### src/rtl/jk_counter_param.sv
// Parameterised counter: up, down, bounce (ping-pong) or Gray-up sequencing over 0..MAX,
// with synchronous saturating load, count enable and a registered terminal-count pulse.
module jk_counter_param #(
    parameter int WIDTH = 4,
    parameter int MAX   = 2**WIDTH-1
) (
    input  logic             clk,
    input  logic             reset,
    input  logic             en,
    input  logic             load,
    input  logic [WIDTH-1:0] load_val,
    input  logic [1:0]       mode,
    output logic [WIDTH-1:0] count,
    output logic             tc,
    output logic             dir
);

    localparam logic [WIDTH-1:0] MAX_V = WIDTH'(MAX);
    localparam logic [WIDTH-1:0] ONE_V = WIDTH'(1);
    localparam logic [1:0] M_UP     = 2'b00;
    localparam logic [1:0] M_DOWN   = 2'b01;
    localparam logic [1:0] M_BOUNCE = 2'b10;
    localparam logic [1:0] M_GRAY   = 2'b11;

    logic [WIDTH-1:0] q_q, q_d;
    logic             dir_q, dir_d;
    logic             tc_q, tc_d;
    logic [WIDTH-1:0] q_inc, q_dec, load_sat;

    assign q_inc    = q_q + ONE_V;
    assign q_dec    = q_q - ONE_V;
    assign load_sat = (load_val > MAX_V) ? MAX_V : load_val;

    always_ff @(posedge clk or negedge reset) begin
        if (!reset) begin
            q_q   <= '0;
            dir_q <= 1'b1;
            tc_q  <= 1'b0;
        end else begin
            q_q   <= q_d;
            dir_q <= dir_d;
            tc_q  <= tc_d;
        end
    end

    always_comb begin
        q_d   = q_q;
        dir_d = dir_q;
        tc_d  = 1'b0;
        if (load) begin
            q_d = load_sat;
            if (load_sat == MAX_V)   dir_d = 1'b0;
            else if (load_sat == '0) dir_d = 1'b1;
        end else if (en) begin
            case (mode)
                M_UP, M_GRAY: begin
                    if (q_q == MAX_V) begin
                        q_d  = '0;
                        tc_d = 1'b1;
                    end else begin
                        q_d = q_inc;
                    end
                end
                M_DOWN: begin
                    if (q_q == '0) begin
                        q_d  = MAX_V;
                        tc_d = 1'b1;
                    end else begin
                        q_d = q_dec;
                    end
                end
                M_BOUNCE: begin
                    // the end-stop cases cover a mode switch that left q at a bound facing outward
                    if (dir_q && q_q != MAX_V) begin
                        q_d = q_inc;
                        if (q_inc == MAX_V) dir_d = 1'b0;
                    end else if (dir_q) begin
                        q_d   = q_dec;
                        dir_d = 1'b0;
                    end else if (q_q != '0) begin
                        q_d = q_dec;
                        if (q_dec == '0) dir_d = 1'b1;
                    end else begin
                        q_d   = q_inc;
                        dir_d = 1'b1;
                    end
                    tc_d = (q_d == MAX_V) || (q_d == '0);
                end
                default: ;
            endcase
        end
    end

    assign count = (mode == M_GRAY) ? (q_q ^ (q_q >> 1)) : q_q;
    assign tc    = tc_q;
    assign dir   = dir_q;

endmodule

### config.mk
export PLATFORM = ihp-sg13g2
export DESIGN_NAME = jk_counter_param
export DESIGN_NICKNAME = d
export VERILOG_FILES = /design/src/rtl/jk_counter_param.sv
export SDC_FILE = /design/constraint.sdc
export NUM_CORES = 1
export LEC_CHECK = 0
export CAP_MARGIN = 20
export CORE_AREA = 17 17 80 83
export CTS_CLUSTER_SIZE = 8
export DETAILED_ROUTE_END_ITERATION = 7
export DIE_AREA = 0 0 97 100
export DONT_BUFFER_PORTS = 1
export GPL_TIMING_DRIVEN = 0
export PLACE_DENSITY = 0.47
export SLEW_MARGIN = 20
export SYNTH_ARGS = -nofsm -noshare
export SYNTH_HDL_FRONTEND = slang
export SYNTH_SLANG_ARGS = --single-unit
### constraint.sdc
create_clock -name clk -period 1 [get_ports clk]
set_clock_uncertainty 0.2 [all_clocks]
set_input_delay 0.1 -clock clk [delete_from_list [all_inputs] [get_ports clk]]
set_output_delay 0.1 -clock clk [all_outputs]
set_load 0.02 [all_outputs]
==> impl_results.html <==
<table>
<tr><th>Metric</th><th>Value</th></tr>
<tr><th colspan="2">Placed design</th></tr>
<tr><td>RD Place Congestion</td><td>a little under 0.5</td></tr>
<tr><td>Placed cell area</td><td>approximately 1300 sq um</td></tr>
<tr><td>Number of input and output port buffers inserted</td><td>0</td></tr>
<tr><td>HPWL reported at the end of detailed placement</td><td>about 2400 um</td></tr>
<tr><th colspan="2">CTS</th></tr>
<tr><td>Clock root buffer master</td><td>sg13g2_buf_2</td></tr>
<tr><td>H-tree Lvls</td><td>1</td></tr>
<tr><td>CTS max path bufs</td><td>2</td></tr>
<tr><td>Clock Latency Late Sink</td><td>about 0.15 ns</td></tr>
<tr><td>TritonCTS sink count</td><td>6</td></tr>
<tr><td>CTS clock-pin slew for the worst setup and hold paths</td><td>roughly 0.04 ns</td></tr>
<tr><td>CTS tree</td><td>done</td></tr>
<tr><td>CTS buffer count</td><td>3</td></tr>
<tr><th colspan="2">Detailed routing</th></tr>
<tr><td>Via count</td><td>a little under 900</td></tr>
<tr><td>Wire length per cell after detailed routing</td><td>about 25 um</td></tr>
<tr><td>DRC violation count after routing</td><td>0</td></tr>
<tr><td>Final routed wirelength across all metal layers</td><td>between 3000 and 4000 um</td></tr>
<tr><td>Number of detailed-route iterations in the first pass</td><td>4</td></tr>
<tr><td>Number of DRC markers after the initial detailed-route iteration</td><td>81</td></tr>
<tr><td>Residual antenna-violating net count after detailed routing</td><td>0</td></tr>
<tr><td>Drt via density</td><td>between 6 and 7</td></tr>
<tr><th colspan="2">Floorplan</th></tr>
<tr><td>Core region area</td><td>3770 sq um</td></tr>
<tr><td>Placement Rows</td><td>16</td></tr>
<tr><td>Tap cells</td><td>0</td></tr>
<tr><td>Die extent in x</td><td>between 90 and 100 um</td></tr>
<tr><td>Area enclosed by the die boundary</td><td>roughly 9700 sq um</td></tr>
<tr><td>I/O pin cnt</td><td>16</td></tr>
<tr><td>Effective utilization at floorplan</td><td>0.341</td></tr>
<tr><td>Die boundary height</td><td>100 um</td></tr>
<tr><th colspan="2">Timing</th></tr>
<tr><td>Setup ws final</td><td>-0.226 ns</td></tr>
<tr><td>Final total negative setup slack</td><td>-1.19 ns</td></tr>
<tr><td>F_max</td><td>between 800 and 900 MHz</td></tr>
<tr><td>Final-report setup violation count</td><td>8</td></tr>
<tr><td>Number of max-fanout violations in the final report</td><td>0</td></tr>
<tr><td>Count of endpoints failing hold in the final timing report</td><td>0</td></tr>
<tr><td>Worst-margin pin slew</td><td>approximately 0.24 ns</td></tr>
<tr><td>Final period util</td><td>1.23</td></tr>
<tr><td>Shortest clock period the worst path allows after layout</td><td>1.23 ns</td></tr>
<tr><td>Unrepaired setup endpoints after global routing</td><td>yes</td></tr>
<tr><td>Max-Slew Margin vs Limit</td><td>0.902</td></tr>
<tr><td>Fin. max-slew vios</td><td>0</td></tr>
<tr><th colspan="2">Synthesis</th></tr>
<tr><td>Register bit count reported by yosys</td><td>6</td></tr>
<tr><td>Unique cell type count in the Yosys netlist</td><td>27</td></tr>
<tr><td>Yosys warning total</td><td>1</td></tr>
<tr><td>Post-synthesis sequential area ratio</td><td>0.229</td></tr>
<tr><td>Average instance area after synthesis</td><td>roughly 12 sq um</td></tr>
<tr><td>Gate count after technology mapping</td><td>about 110</td></tr>
<tr><td>Nets in the synthesized netlist</td><td>115</td></tr>
<tr><td>Leading register cell type out of synthesis</td><td>sg13g2_dfrbpq_1</td></tr>
<tr><td>Post-synthesis instance area</td><td>around 1300 sq um</td></tr>
<tr><th colspan="2">Global routing</th></tr>
<tr><td>Vias in the first global route</td><td>around 870</td></tr>
<tr><td>Sum of overflow across all layers after global routing</td><td>0</td></tr>
<tr><td>GRT Resource Usage Total</td><td>0.0514</td></tr>
<tr><td>Initial antenna violation count</td><td>0</td></tr>
<tr><td>Global-route wire length before repair</td><td>approximately 5400 um</td></tr>
<tr><td>Pin count of the biggest net entering global routing</td><td>9</td></tr>
<tr><th colspan="2">Power</th></tr>
<tr><td>Leakage power of the design</td><td>around 130 nW</td></tr>
<tr><td>Worst ir drop on vdd</td><td>roughly 3200 uV</td></tr>
<tr><td>Power density normalized to cell area</td><td>between 500 and 600 nW/um^2</td></tr>
<tr><th colspan="2">Layout</th></tr>
<tr><td>Multi-input gate area</td><td>864 sq um</td></tr>
<tr><td>Area taken by flip-flops and latches</td><td>around 300 sq um</td></tr>
<tr><td>Net total in the final layout</td><td>148</td></tr>
<tr><td>Fillers</td><td>229</td></tr>
<tr><td>Share of post-route cells with drive strength above 1</td><td>0.314</td></tr>
<tr><td>Antenna cells</td><td>0</td></tr>
<tr><td>Final design area excluding fillers</td><td>roughly 1900 sq um</td></tr>
<tr><td>Area overhead of the layout relative to synthesis</td><td>47.1%</td></tr>
<tr><td>Commonest non-fill, non-tap cells in the layout</td><td>11 x sg13g2_a21oi_1, 11 x sg13g2_o21ai_1, 11 x sg13g2_buf_1</td></tr>
<tr><th colspan="2">Critical path</th></tr>
<tr><td>Required @ worst endpoint</td><td>0.81 ns</td></tr>
<tr><td>Data arrival time of the critical path</td><td>~1.0 ns</td></tr>
<tr><td>Path type of the worst setup path</td><td>flop to flop</td></tr>
<tr><td>Critical Path End Type</td><td>flop</td></tr>
<tr><td>Slowest stage delay, CP</td><td>0.20 ns</td></tr>
<tr><td>Crit path max fanout</td><td>6</td></tr>
<tr><td>Cell Chain, Critical Path</td><td>buf_8, buf_16, buf_1, inv_2, nor4_1, o21ai_1, a21oi_1</td></tr>
<tr><td>Critical Path Start Type</td><td>flop</td></tr>
<tr><td>Cell at the slowest stage of the critical path</td><td>sg13g2_dfrbpq_2</td></tr>
<tr><th colspan="2">Min path</th></tr>
<tr><td>Type of the tightest min-delay check</td><td>primary input to flop</td></tr>
<tr><th colspan="2">Run status</th></tr>
<tr><td>Outcome</td><td>finished, violations left</td></tr>
<tr><td>Violations in the final reports</td><td>negative setup slack</td></tr>
<tr><th colspan="2">Flow run</th></tr>
<tr><td>Max_cap viols</td><td>0</td></tr>
</table>
==> final timing paths <==
check                        start  endpoint  slack [ns]  cells after the start
hold reg to reg             q_q[3]    q_q[3]        0.27                      3
setup / recovery            q_q[1]        tc       -0.23                      7
setup reg to reg            q_q[1]        tc       -0.23                      7
hold / removal             mode[0]    q_q[3]        0.04                      4
min in group asynchronous    reset    q_q[3]        0.35                      1
max in group asynchronous    reset       dir        0.22                      1
==> report_power, final <==
group | total, mW | internal, mW | switching, mW
registers | 0.377 | 0.357 | 0.0203
clock network | 0.125 | 0.0700 | 0.0545
logic | 0.489 | 0.269 | 0.220
total | 0.990 | 0.696 | 0.295
==> cell type report <==
type                    count  area share
multi-input cells          83       0.456
flip-flops and latches      6       0.160
clock buffers               4      0.0182
inverters                   7      0.0230
repair buffers             29       0.267
plain buffers               8      0.0757
==> logic make-up (layout without fill, tap and decap cells) <==
group	after synthesis	count (layout)	share of synthesized area
multiplexers	1	1	0.0141
AO/OA/AOI/OAI	31	31	0.244
buffers and inverters	16	48	0.126
AND/OR/NAND/NOR	47	47	0.343
flip-flops	6	6	0.229
XOR/XNOR	4	4	0.0451
==> Yosys cell counts (3+ instances only) <==
| cell | number | area share |
|---|---|---|
| sg13g2_a21oi_1 | 12 | 0.085 |
| sg13g2_a221oi_1 | 5 | 0.056 |
| sg13g2_a22oi_1 | 3 | 0.025 |
| sg13g2_buf_2 | 5 | 0.035 |
| sg13g2_buf_8 | 3 | 0.055 |
| sg13g2_dfrbpq_1 | 6 | 0.23 |
| sg13g2_inv_1 | 7 | 0.030 |
| sg13g2_nand2_1 | 8 | 0.045 |
| sg13g2_nand2b_1 | 4 | 0.028 |
| sg13g2_nand3_1 | 5 | 0.035 |
| sg13g2_nor2_1 | 8 | 0.045 |
| sg13g2_nor2b_1 | 4 | 0.028 |
| sg13g2_nor4_1 | 3 | 0.025 |
| sg13g2_o21ai_1 | 11 | 0.078 |
| sg13g2_xnor2_1 | 4 | 0.045 |
==> routing by layer <==
layer / up-vias / GRT usage / wire length (um) / part of all wire
Metal3: 37 / 0.0744 / 1360 / 0.40
Metal5: - / 0 / 0 / 0
Metal1: 441 / - / - / -
Metal2: 405 / 0.141 / 1860 / 0.55
Metal4: 0 / 0 / 191 / 0.056
==> repair_timing <==
item / in CTS / in global routing
pin swaps: 18 / 6
hold buffers: 6 / 0
hold endpoints to repair: 11 / 0
resized for setup: 36 / 10
setup endpoints to repair: 9 / 9
cloned: 0 / 0
setup buffers: 11 / 4
==> registers in the layout, indices dropped and copies added, names as in the netlist <==
register and cells:
tc 1, q_q 4, dir 1
==> per-stage QoR <==
stage | hold slack [ns] | cells | total power [mW] | worst slack [ns] | utilization
detailed placement | -0.000439 | 113 | 0.661 | -0.317 | 0.357
global route | 0.0540 | 137 | 1.05 | -0.305 | 0.501
CTS | 0.0171 | 134 | 0.944 | -0.167 | 0.477
global placement | -0.000603 | 105 | 0.651 | -0.205 | 0.342
finish | 0.0396 | 137 | 0.990 | -0.226 | 0.501
floorplan | -0.00299 | 105 | 0.594 | -0.0315 | -
==> worst max-delay path: cells and delay by family (launching register included) <==
kind	cells	cell delay, ns
AO/OA/AOI/OAI	2	0.24
buffers and inverters	4	0.28
AND/OR/NAND/NOR	1	0.18
flip-flops	1	0.20
Power figures use the tool's default switching activity.
